**src/rtl/hazard_scoreboard.sv**
```systemverilog
// Register scoreboard and issue controller sitting between IF/ID and ID/EX.
// Optional EX/MEM forwarding latencies selected by HAZARD_SCOREBOARD_FORWARD_EN.
module hazard_scoreboard #(
    parameter int WB_LAT      = 3,
    parameter int STALL_CNT_W = 16
) (
    input  logic                   clk,
    input  logic                   rst_n,
    input  logic                   id_valid,
    input  logic [31:0]            instr_id,
    input  logic                   branch_taken,
    output logic                   stall,
    output logic                   bubble,
    output logic                   flush,
    output logic [31:0]            instr_issue,
    output logic [31:0]            busy_mask,
    output logic [STALL_CNT_W-1:0] stall_count
);

    localparam logic [1:0] WB_LAT_C = 2'(WB_LAT);
`ifdef HAZARD_SCOREBOARD_FORWARD_EN
    localparam logic [1:0] ALU_LOAD = 2'd0;
    localparam logic [1:0] LW_LOAD  = 2'd1;
`else
    localparam logic [1:0] ALU_LOAD = WB_LAT_C;
    localparam logic [1:0] LW_LOAD  = WB_LAT_C;
`endif

    logic [1:0]             cnt_q [32];
    logic [1:0]             cnt_d [32];
    logic [31:0]            busy_q, busy_d;
    logic [31:0]            instr_q, instr_d;
    logic [STALL_CNT_W-1:0] scnt_q, scnt_d;

    logic [5:0] opcode_s;
    logic [4:0] rs_s, rt_s, rd_s, dest_s;
    logic       rs_rd_s, rt_rd_s, wr_s, hazard_s, issue_s, load_en_s;
    logic [1:0] load_val_s;

    assign opcode_s = instr_id[31:26];
    assign rs_s     = instr_id[25:21];
    assign rt_s     = instr_id[20:16];
    assign rd_s     = instr_id[15:11];

    // Opcode decode: which source fields are read, destination and its load value.
    always_comb begin
        rs_rd_s    = 1'b0;
        rt_rd_s    = 1'b0;
        wr_s       = 1'b0;
        dest_s     = 5'd0;
        load_val_s = ALU_LOAD;
        case (opcode_s)
            6'h00: begin
                rs_rd_s = 1'b1;
                rt_rd_s = 1'b1;
                wr_s    = 1'b1;
                dest_s  = rd_s;
            end
            6'h23: begin
                rs_rd_s    = 1'b1;
                wr_s       = 1'b1;
                dest_s     = rt_s;
                load_val_s = LW_LOAD;
            end
            6'h2B, 6'h04, 6'h05: begin
                rs_rd_s = 1'b1;
                rt_rd_s = 1'b1;
            end
            6'h02: begin
                rs_rd_s = 1'b0;
            end
            default: begin
                rs_rd_s = 1'b1;
                wr_s    = 1'b1;
                dest_s  = rt_s;
            end
        endcase
    end

    assign hazard_s = id_valid && (instr_id != 32'd0) &&
                      ((rs_rd_s && (rs_s != 5'd0) && (cnt_q[rs_s] != 2'd0)) ||
                       (rt_rd_s && (rt_s != 5'd0) && (cnt_q[rt_s] != 2'd0)));
    assign issue_s   = !branch_taken && !hazard_s;
    assign load_en_s = issue_s && id_valid && wr_s && (dest_s != 5'd0);

    // Control outputs are forced low while reset is asserted.
    assign flush  = rst_n & branch_taken;
    assign stall  = rst_n & ~branch_taken & hazard_s;
    assign bubble = rst_n & (branch_taken | hazard_s);

    // Next-state for counters, busy bits, issue register and stall counter.
    always_comb begin
        instr_d = 32'd0;
        if (issue_s && id_valid) begin
            instr_d = instr_id;
        end else begin
            instr_d = 32'd0;
        end
        for (int r = 0; r < 32; r++) begin
            if (load_en_s && (dest_s == 5'(r))) begin
                cnt_d[r] = load_val_s;
            end else if (cnt_q[r] != 2'd0) begin
                cnt_d[r] = cnt_q[r] - 2'd1;
            end else begin
                cnt_d[r] = 2'd0;
            end
            busy_d[r] = (cnt_d[r] != 2'd0);
        end
        if (!branch_taken && hazard_s && (scnt_q != {STALL_CNT_W{1'b1}})) begin
            scnt_d = scnt_q + STALL_CNT_W'(1);
        end else begin
            scnt_d = scnt_q;
        end
    end

    // State registers with asynchronous active-low reset.
    always_ff @(posedge clk or negedge rst_n) begin
        if (!rst_n) begin
            for (int r = 0; r < 32; r++) begin
                cnt_q[r] <= 2'd0;
            end
            busy_q  <= 32'd0;
            instr_q <= 32'd0;
            scnt_q  <= '0;
        end else begin
            for (int r = 0; r < 32; r++) begin
                cnt_q[r] <= cnt_d[r];
            end
            busy_q  <= busy_d;
            instr_q <= instr_d;
            scnt_q  <= scnt_d;
        end
    end

    assign instr_issue = instr_q;
    assign busy_mask   = busy_q;
    assign stall_count = scnt_q;

endmodule

```
**config.mk**
```make
export PLATFORM = ihp-sg13g2
export DESIGN_NAME = hazard_scoreboard
export DESIGN_NICKNAME = d
export VERILOG_FILES = /design/src/rtl/hazard_scoreboard.sv
export SDC_FILE = /design/constraint.sdc
export NUM_CORES = 1
export LEC_CHECK = 0
export BUFFER_PORTS_ARGS = -buffer_cell sg13g2_buf_2
export CAP_MARGIN = 20
export CORE_UTILIZATION = 40
export CTS_CLUSTER_SIZE = 6
export DETAILED_ROUTE_END_ITERATION = 10
export PLACE_DENSITY_LB_ADDON = 0.08
export SLEW_MARGIN = 40
export SYNTH_ARGS = -nofsm -noshare
export SYNTH_HDL_FRONTEND = slang
export SYNTH_SLANG_ARGS = --single-unit
export TNS_END_PERCENT = 30
```
**constraint.sdc**
```tcl
create_clock -name clk -period 1.5 [get_ports clk]
set_input_delay 0.15 -clock clk [delete_from_list [all_inputs] [get_ports clk]]
set_output_delay 0.15 -clock clk [all_outputs]
set_load 0.01 [all_outputs]
```
==> results of run 1 <==
## cells in the mapped netlist (3+ instances only)
| cell type | n |
|---|---|
| dfrbpq_1 | 144 |
| o21ai_1 | 81 |
| inv_1 | 68 |
| nand2_1 | 46 |
| nor2_1 | 40 |
| and2_1 | 38 |
| nor3_1 | 24 |
| nand3_1 | 18 |
| nand2b_1 | 14 |
| a21oi_1 | 13 |
| nand4_1 | 12 |
| buf_2 | 11 |
| buf_8 | 10 |
| or2_1 | 10 |
| mux4_1 | 9 |
| nor2b_1 | 8 |
| xor2_1 | 8 |
| a22oi_1 | 7 |
| buf_1 | 7 |
| nand3b_1 | 5 |
| nor4_2 | 5 |
| a221oi_1 | 4 |
| mux2_1 | 4 |
| nor4_1 | 4 |
| xnor2_1 | 4 |
| and4_1 | 3 |
| nand2_2 | 3 |
## cell families after synthesis
family	after synthesis	synth area share
AND/OR/NAND/NOR	238	0.1854
flip-flops	144	0.6023
AO/OA/AOI/OAI	107	0.08642
buffers and inverters	102	0.07545
multiplexers	13	0.03548
XOR/XNOR	12	0.01487
## state kept, by name, summed over array words and instances, names as in the netlist
register,cells
cnt_q,64
stall_count,16
busy_mask,32
instr_issue,32
## report_power, final
part | total [uW] | internal [uW] | switching, uW
clock network | 4560 | 3190 | 1360
registers | 5400 | 5340 | 53.6
logic | 722 | 372 | 350
total | 10700 | 8900 | 1770
## final cells by class
cell class / instances / area, um^2 / area share
flip-flops and latches: 144 / 7071 / 0.4221
multi-input cells: 370 / 3974 / 0.2372
repair buffers: 367 / 3692 / 0.2204
clock buffers: 49 / 1504 / 0.08980
inverters: 71 / 422.8 / 0.02524
clock inverters: 16 / 87.09 / 0.005199
## per-layer routing
| metal | vias to the layer above | track usage | wire length [um] |
|---|---|---|---|
| Metal5 | - | 0 | 0 |
| Metal4 | 0 | 0.003139 | 584 |
| Metal3 | 89 | 0.1315 | 11170 |
| Metal2 | 2501 | 0.2015 | 13830 |
| Metal1 | 2968 | - | - |
## worst paths after layout
path / start / to / slack (ns) / cells past startpoint
max in group asynchronous: rst_n / cnt_q[1] / 0.92 / 4
worst min-delay path: instr_id[17] / instr_issue[17] / 0.05 / 2
worst max register to register: cnt_q[39] / cnt_q[23] / -0.34 / 16
worst max-delay path: cnt_q[45] / bubble / -0.49 / 12
worst min register to register: cnt_q[63] / busy_mask[0] / 0.23 / 0
min in group asynchronous: rst_n / busy_mask[25] / 0.11 / 2
## per-stage QoR
step                total power (uW)  setup slack (ns)  setup TNS [ns]
floorplan                       5725           0.01274               0
global placement                6011           -0.2938          -28.15
detailed placement              6022           -0.3538          -33.15
CTS                            10730           -0.4696          -37.03
global route                   11010           -0.6377          -57.69
finish                         10670           -0.4866          -35.23
## timing repair
item	CTS	global route
pin swaps	45	25
setup buffers	25	8
hold endpoints to repair	27	0
setup endpoints to repair	143	143
hold buffers	27	0
resized for setup	53	33
## worst register-to-register path, delay by kind of cell (launching register included)
kind / cells / stage delay [ns]
buffers and inverters: 8 / 0.64
AND/OR/NAND/NOR: 4 / 0.50
AO/OA/AOI/OAI: 4 / 0.36
flip-flops: 1 / 0.20
==> out/qor.txt, run 1 <==
Status: finished with violations
Failing checks: max-fanout violations, negative setup slack
# nets final: 1,039
Fill cells: 1,499
Slowest cell on crit path: mux4_1
Post-DR wirelength/cell: 25.16 um
P&R area growth vs syn: 43.02%
Startpoint types: flip-flop
First-pass GRT wire length: 39,650 um
Worst-Margin Slew: 0.3356 ns
LEAKAGE: 0.8543 uW
Max-fanout violation count: 1
Skew-Pair Late Insertion Delay: 0.38 ns
Library cells used by synthesis: 38
Synthesized cell area: 11,710 um^2
Area leader, netlist: dfrbpq_1
Remaining antenna violation count: 0
Buf/Inv on CP: 4
CP endpoint kind: primary output
Share of layout cells above drive strength 1: 0.2724
Most frequent cells in the layout: 172 x buf_1, 139 x buf_2, 135 x dfrbpq_1
DRC: 0
Setup CP Type: flip-flop to primary output
H-tree depth: 5
Post-Layout Cell Count: 1,017
HPWL after detailed placement: 19,200 um
Vias: 5,558
IO Port Bufs: 118
PD cells: 637.2 nW/um^2
Crit-path leading delay family: simple AND/OR/NAND/NOR gates
Maximum clock path buffer count: 3
Antenna diodes: 0
Synthesized Nets: 652
Core area: 28,340 um^2
Number of vias per cell: 5.465
Clk slew on worst S/H paths: 0.03 ns
Number of global-route vias before repair: 5,889
Final min period: 1.987 ns
RSZ-0062 raised after global routing: true
Final Hold Viols: 0
Total die area: 42,480 um^2
Synth warn: 1
Fmax: 0.5034 GHz
Type of the most critical hold path: input pin to flip-flop
Period utilization: 1.324
RePlAce Congestion: 0.5113
Setup Skew: 0.01475 ns
Post-route setup slack: -0.4866 ns
Synthesized area per cell: 19.01 um^2
Die Height: 206.1 um
Hold Slack: 0.04791 ns
Tap cells: 0
Crit-path max FO: 3
CP max stage delay: 0.23 ns
Max VDD drop: 10,390 uV
Die Width: 206.1 um
FP Rows: 44
Mapped Cells: 616
TritonCTS Buffers: 49
Final WL: 25,580 um
Max-slew headroom: 0.8662
Finish-stage setup viols: 143
Cells after DPL: 902
Seq/Total Area, Yosys: 0.6023
Ranking of synthesized cells by area: dfrbpq_1 60%, o21ai_1 6.3%, inv_1 3.2%, and2_1 2.9%, mux4_1 2.9%
GRT overflow: 0
DRT iter0 DRCs: 229
Starting density of the core: 0.4133
Arrival time at the worst endpoint: 1.84 ns
FF+latch count, synth: 144
Ports: 119
Final core occ: 0.5910
Antenna violations before repair: 0
DP Area: 13,970 um^2
Critical Path RT: 1.35 ns
Final Cell Area: 16,750 um^2
Slew Viols, Final: 0
Largest net degree at the start of global routing: 17
Commonest non-fill, non-tap cell in the layout: buf_1
Gr usage total: 0.08218
Synth Flop Type: dfrbpq_1
CTS root buffer: buf_8
Clock sink count: 144
Synth top area share: 0.6023
CTS tree: done
Worst path cell trace: nor2_2, mux4_1, nor3_2, nor2_1, nand3b_1, buf_1, a22oi_1, buf_4, buf_8, o21ai_1, and2_1, buf_2
Detailed Routing Iterations Pass 1: 5
Max_cap viols: 0
No activity file was read; power rests on OpenSTA's default activity.
==> run 2: changes to the inputs <==
--- a/config.mk
+++ b/config.mk
@@ -5,13 +5,13 @@
 export SDC_FILE = /design/constraint.sdc
 export NUM_CORES = 1
 export LEC_CHECK = 0
+export ABC_AREA = 1
 export BUFFER_PORTS_ARGS = -buffer_cell sg13g2_buf_2
 export CAP_MARGIN = 20
 export CORE_UTILIZATION = 40
 export CTS_CLUSTER_SIZE = 6
 export DETAILED_ROUTE_END_ITERATION = 10
 export PLACE_DENSITY_LB_ADDON = 0.08
-export SLEW_MARGIN = 40
 export SYNTH_ARGS = -nofsm -noshare
 export SYNTH_HDL_FRONTEND = slang
 export SYNTH_SLANG_ARGS = --single-unit
==> out/qor.txt, run 2 <==
Top reg by flops: cnt_q
FF+latch count, synth: 144
Clk slew on worst S/H paths: 0.03 ns
Largest net degree at the start of global routing: 17
FP Rows: 45
Synthesized cell area: 11,860 um^2
Remaining antenna violation count: 0
Synth warn: 1
Final min period: 1.740 ns
Failing checks: max-fanout violations, negative setup slack
Metal3 wire len: 12,690 um
Commonest non-fill, non-tap cell in the layout: nand2_1
CP endpoint kind: flip-flop
Startpoint types: flip-flop
Tap cells: 0
HPWL after detailed placement: 20,820 um
Antenna diodes: 0
Most common cell in the netlist: nand2_1
Final core occ: 0.5853
Clock sink count: 144
Slew Viols, Final: 0
Worst-Margin Slew: 0.2498 ns
Top post-synthesis cells by count: 187 x nand2_1, 144 x dfrbpq_1, 128 x nor2_1
Metal4 wire length: 1253 um
Synth top area share: 0.5946
Status: finished with violations
Post-route setup slack: -0.2405 ns
Ports: 119
IO Port Bufs: 118
Core area: 29,230 um^2
Setup CP Type: flip-flop to flip-flop
Hold Slack: 0.05795 ns
Gr usage total: 0.08785
Number of vias per cell: 5.330
Total die area: 42,940 um^2
Die Height: 207.2 um
Skew-Pair Late Insertion Delay: 0.38 ns
DRT iter0 DRCs: 323
Number of global-route vias before repair: 6,504
Largest register FFs: 64
LEAKAGE: 0.8956 uW
Synthesized Nets: 776
Seq/Total Area, Yosys: 0.5946
Final Hold Viols: 0
Starting density of the core: 0.4059
Metal2 Use GR: 0.2070
Vias: 6,135
Max-slew headroom: 0.9004
Metal4 Usage GRT: 0.006627
Crit-path max FO: 2
GRT overflow: 0
Maximum clock path buffer count: 3
PD cells: 621.2 nW/um^2
Setup Skew: 0.02381 ns
Antenna violations before repair: 0
Post-DR wirelength/cell: 24.36 um
Final WL: 28,030 um
Critical Path RT: 1.76 ns
Top Usage Layer GRT: Metal2
Most frequent cells in the layout: 172 x nand2_1, 158 x buf_1, 140 x dfrbpq_1
Metal3 Use GR: 0.1444
H-tree depth: 5
Arrival time at the worst endpoint: 2.00 ns
Die Width: 207.2 um
Share of layout cells above drive strength 1: 0.2650
Max-fanout violation count: 1
Synth Flop Type: dfrbpq_1
RePlAce Congestion: 0.5170
Ranking of synthesized cells by area: dfrbpq_1 59%, nand2_1 11%, nor2_1 7.8%, nand3_1 4.9%, nand2b_1 3.6%
P&R area growth vs syn: 44.20%
WL Metal2: 14,090 um
Type of the most critical hold path: input pin to flip-flop
Synthesized area per cell: 16.03 um^2
Max_cap viols: 0
CTS tree: done
Total power: 10,630 uW
Library cells used by synthesis: 23
Area leader, netlist: dfrbpq_1
Finish-stage setup viols: 143
Max VDD drop: 10,850 uV
Mapped Cells: 740
Fill cells: 1,543
CTS root buffer: buf_8
Detailed Routing Iterations Pass 1: 4
First-pass GRT wire length: 42,990 um
TritonCTS Buffers: 49
Fmax: 0.5746 GHz
RSZ-0062 raised after global routing: true
Period utilization: 1.160
# nets final: 1,173
DRC: 0
## run 2: path summary, 6_finish.rpt
| check | start | to | slack (ns) | cells after the start |
|---|---|---|---|---|
| hold / removal | instr_id[16] | instr_issue[16] | 0.06 | 4 |
| max in group asynchronous | rst_n | cnt_q[36] | 0.90 | 3 |
| setup reg to reg | cnt_q[32] | cnt_q[33] | -0.24 | 22 |
| hold reg to reg | cnt_q[63] | busy_mask[0] | 0.21 | 0 |
| min in group asynchronous | rst_n | cnt_q[44] | 0.08 | 1 |
| setup / recovery | cnt_q[32] | cnt_q[33] | -0.24 | 22 |
## run 2: worst max-delay path, stage by stage (launching register included)
cell and delay (ns):
dfrbpq_2 0.19, buf_8 0.07, buf_1 0.06, buf_1 0.07, buf_1 0.06, buf_1 0.07
buf_1 0.08, buf_1 0.07, buf_1 0.06, buf_1 0.07, buf_1 0.06, buf_1 0.06
buf_1 0.06, buf_1 0.06, buf_1 0.06, buf_1 0.07, buf_1 0.06, buf_1 0.06
buf_2 0.08, buf_8 0.07, buf_1 0.07, nand2_1 0.05, nand2_1 0.03
## run 2: area by class of cell
cell class | count | area [um^2] | share of cell area
flip-flops and latches | 144 | 7062 | 0.4128
multi-input cells | 522 | 4502 | 0.2631
repair buffers | 363 | 3625 | 0.2119
clock buffers | 49 | 1504 | 0.08792
inverters | 57 | 328.4 | 0.01920
clock inverters | 16 | 87.09 | 0.005091
## run 2: layer usage
layer | up-vias | share of wire
Metal2 | 2741 | 0.50
Metal4 | 0 | 0.045
Metal5 | - | 0
Metal1 | 3229 | -
Metal3 | 165 | 0.45
## run 2: where the power goes
group          total, uW  internal, uW  switching, uW
clock               4580          3190           1380
combinational        692           325            367
sequential          5360          5330           25.8
total              10600          8850           1780
## run 2: cell families (layout without fill, tap and decap cells)
kind of cell	Yosys count	after routing	share of synthesized area
and+or+nand+nor	486	486	0.3303
buffers and inverters	74	485	0.04022
xor gates and xnor gates	14	14	0.01713
DFF	144	144	0.5946
AOI/OAI and AO/OA	22	22	0.01773
## run 2: repair_timing
item                       CTS  global route
cloned                       0             0
setup buffers               34             8
resized for setup           35            43
pin swaps                   14            16
hold endpoints to repair    25             1
hold buffers                25             1
setup endpoints to repair  142           143
## run 2: stage by stage
stage / cell area (um^2) / worst slack (ns) / cells / setup TNS [ns]
2_1_floorplan: 11870 / -0.1216 / 740 / -1.396
3_3_place_gp: 14350 / -0.3067 / 1021 / -31.31
3_5_place_dp: 14360 / -0.4116 / 1022 / -31.58
4_1_cts: 16780 / -0.1819 / 1146 / -14.37
5_1_grt: 17110 / -0.3840 / 1151 / -37.97
6_report: 17110 / -0.2405 / 1151 / -18.74
==> run 3: changes to the inputs <==
--- a/config.mk
+++ b/config.mk
@@ -7,7 +7,7 @@
 export LEC_CHECK = 0
 export ABC_AREA = 1
 export BUFFER_PORTS_ARGS = -buffer_cell sg13g2_buf_2
-export CAP_MARGIN = 20
+export CAP_MARGIN = 40
 export CORE_UTILIZATION = 40
 export CTS_CLUSTER_SIZE = 6
 export DETAILED_ROUTE_END_ITERATION = 10
==> constraint.sdc (replaced) <==
create_clock -name clk -period 2.05 [get_ports clk]
set_input_delay 0.205 -clock clk [delete_from_list [all_inputs] [get_ports clk]]
set_output_delay 0.205 -clock clk [all_outputs]
set_load 0.01 [all_outputs]
==> out/qor.txt, run 3 (same netlist as run 2, synthesis figures left out) <==
Post-DR wirelength/cell: 25.78 um
Detailed Routing Iterations Pass 1: 4
Clock sink count: 144
Worst path cell trace: dlygate4sd3_1, buf_2, nor2_1, nand3_1, nor3_2, a22oi_1, nand2_1, nor2_1, nor2_1, buf_4, nand3_1, nand2_1
Clk slew on worst S/H paths: 0.02 ns
Crit-path leading delay family: simple AND/OR/NAND/NOR gates
Setup Skew: 0.01652 ns
CP endpoint kind: flip-flop
Maximum clock path buffer count: 3
Most frequent cells in the layout: 187 x nand2_1, 144 x dfrbpq_1, 128 x nor2_1
DP Area: 13,230 um^2
Max-slew headroom: 0.8930
Period utilization: 0.9372
Buf/Inv on CP: 3
Fmax: 0.5205 GHz
Total power: 7644 uW
Max VDD drop: 8783 uV
Die Height: 207.2 um
Vias: 5,450
Antenna violations before repair: 0
LEAKAGE: 0.9791 uW
Combinational Power Share: 0.051
Share of layout cells above drive strength 1: 0.2102
Largest register FFs: 64
Type of the most critical hold path: input pin to flip-flop
Total die area: 42,940 um^2
P&R area growth vs syn: 27.71%
Number of vias per cell: 5.561
HPWL after detailed placement: 19,650 um
H-tree depth: 5
Worst slack, placed: 0.01929 ns
TritonCTS Buffers: 49
Core area: 29,230 um^2
RePlAce Congestion: 0.4786
Remaining antenna violation count: 0
Status: finished with violations
Arrival time at the worst endpoint: 2.16 ns
Final Hold Viols: 0
Final WL: 25,270 um
CTS tree: done
Startpoint types: input pin
Top Usage Layer GRT: Metal2
Final core occ: 0.5184
Sw frac: 0.1631
Internal power: 6396 uW
Max_cap viols: 0
First-pass GRT wire length: 38,260 um
Critical Path RT: 2.29 ns
WL Metal2: 12,810 um
Worst-Margin Slew: 0.2683 ns
CP max stage delay: 0.36 ns
Reg-to-reg setup timing slack: 0.18 ns
Worst path most repeated cell: nor2_1
Metal4 Usage GRT: 0.004659
Hold Slack: 0.03014 ns
Final Cell Area: 15,150 um^2
Gr usage total: 0.07878
Final min period: 1.921 ns
GRT overflow: 0
Failing checks: max-fanout violations
CTS root buffer: buf_8
# nets final: 1,002
Top reg by flops: cnt_q
Die Width: 207.2 um
Slowest cell on crit path: dlygate4sd3_1
Crit-path max FO: 6
RSZ-0062 raised after global routing: true
Psw: 1247 uW
IO Port Bufs: 118
Reg power frac: 0.514
Tap cells: 0
Metal2 Use GR: 0.1846
Metal3 Use GR: 0.1313
Ports: 119
Post-route setup slack: 0.1287 ns
Antenna diodes: 0
Slew Viols, Final: 0
Starting density of the core: 0.4059
Metal3 wire len: 11,740 um
Finish-stage setup viols: 0
FP Rows: 45
Skew-Pair Late Insertion Delay: 0.38 ns
Commonest non-fill, non-tap cell in the layout: nand2_1
Largest net degree at the start of global routing: 17
Clk pwr share: 0.435
Setup CP Type: input pin to flip-flop
DRT iter0 DRCs: 205
Metal4 wire length: 715 um
DRC: 0
Max-fanout violation count: 1
PD cells: 504.5 nW/um^2
Number of global-route vias before repair: 5,573
## run 3: cell count changes in the layout (fill, tap and decap cells not counted), moves of 6 or more
cell and change:
buf_4 -15, nor2_2 -25, buf_1 -117, nor2_1 +25
buf_8 -18, dlygate4sd3_1 -6, buf_2 -14, nand2_2 -15
nand2_1 +15
## run 3: per-layer routing
layer   vias to the layer above  share of wire
Metal3                       79           0.46
Metal4                        2          0.028
Metal1                     2887              -
Metal5                        -        0.00020
Metal2                     2482           0.51
## run 3: repair_timing
action	in CTS	in global routing
gates resized for setup	0	0
setup endpoints to repair	0	34
setup buffers	0	1
hold buffers	20	0
endpoints found under the hold margin	20	0
## run 3: path summary, 6_finish.rpt
| check | start | to | cells past startpoint |
|---|---|---|---|
| hold / removal | instr_id[14] | instr_issue[14] | 2 |
| max in group asynchronous | rst_n | instr_issue[6] | 4 |
| setup reg to reg | stall_count[0] | stall_count[7] | 11 |
| setup / recovery | instr_id[31] | busy_mask[14] | 12 |
| hold reg to reg | cnt_q[63] | busy_mask[0] | 0 |
| min in group asynchronous | rst_n | cnt_q[23] | 1 |
## run 3: per-stage QoR
stage / instances / TNS (ns)
finish: 980 / 0
detailed placement: 894 / 0
global route: 980 / -0.02532
CTS: 979 / 0
global placement: 894 / 0
floorplan: 740 / 0
## run 3: cell type report
type	count	area, um^2
fill	1677	14080
multi-input combinational	522	4333
clock buffer	49	1504
timing repair buffer	192	1863
inverter	57	310.3
clock inverter	16	87.09
sequential	144	7054
## run 3: power groups by stage
| stage | logic, uW | registers (uW) | clock network, uW |
|---|---|---|---|
| finish | 388 | 3930 | 3330 |
| global route | 430 | 3930 | 3500 |
| CTS | 391 | 3930 | 3370 |
| detailed placement | 366 | 3960 | 0 |
| global placement | 359 | 3960 | 0 |
| floorplan | 158 | 3970 | 0 |
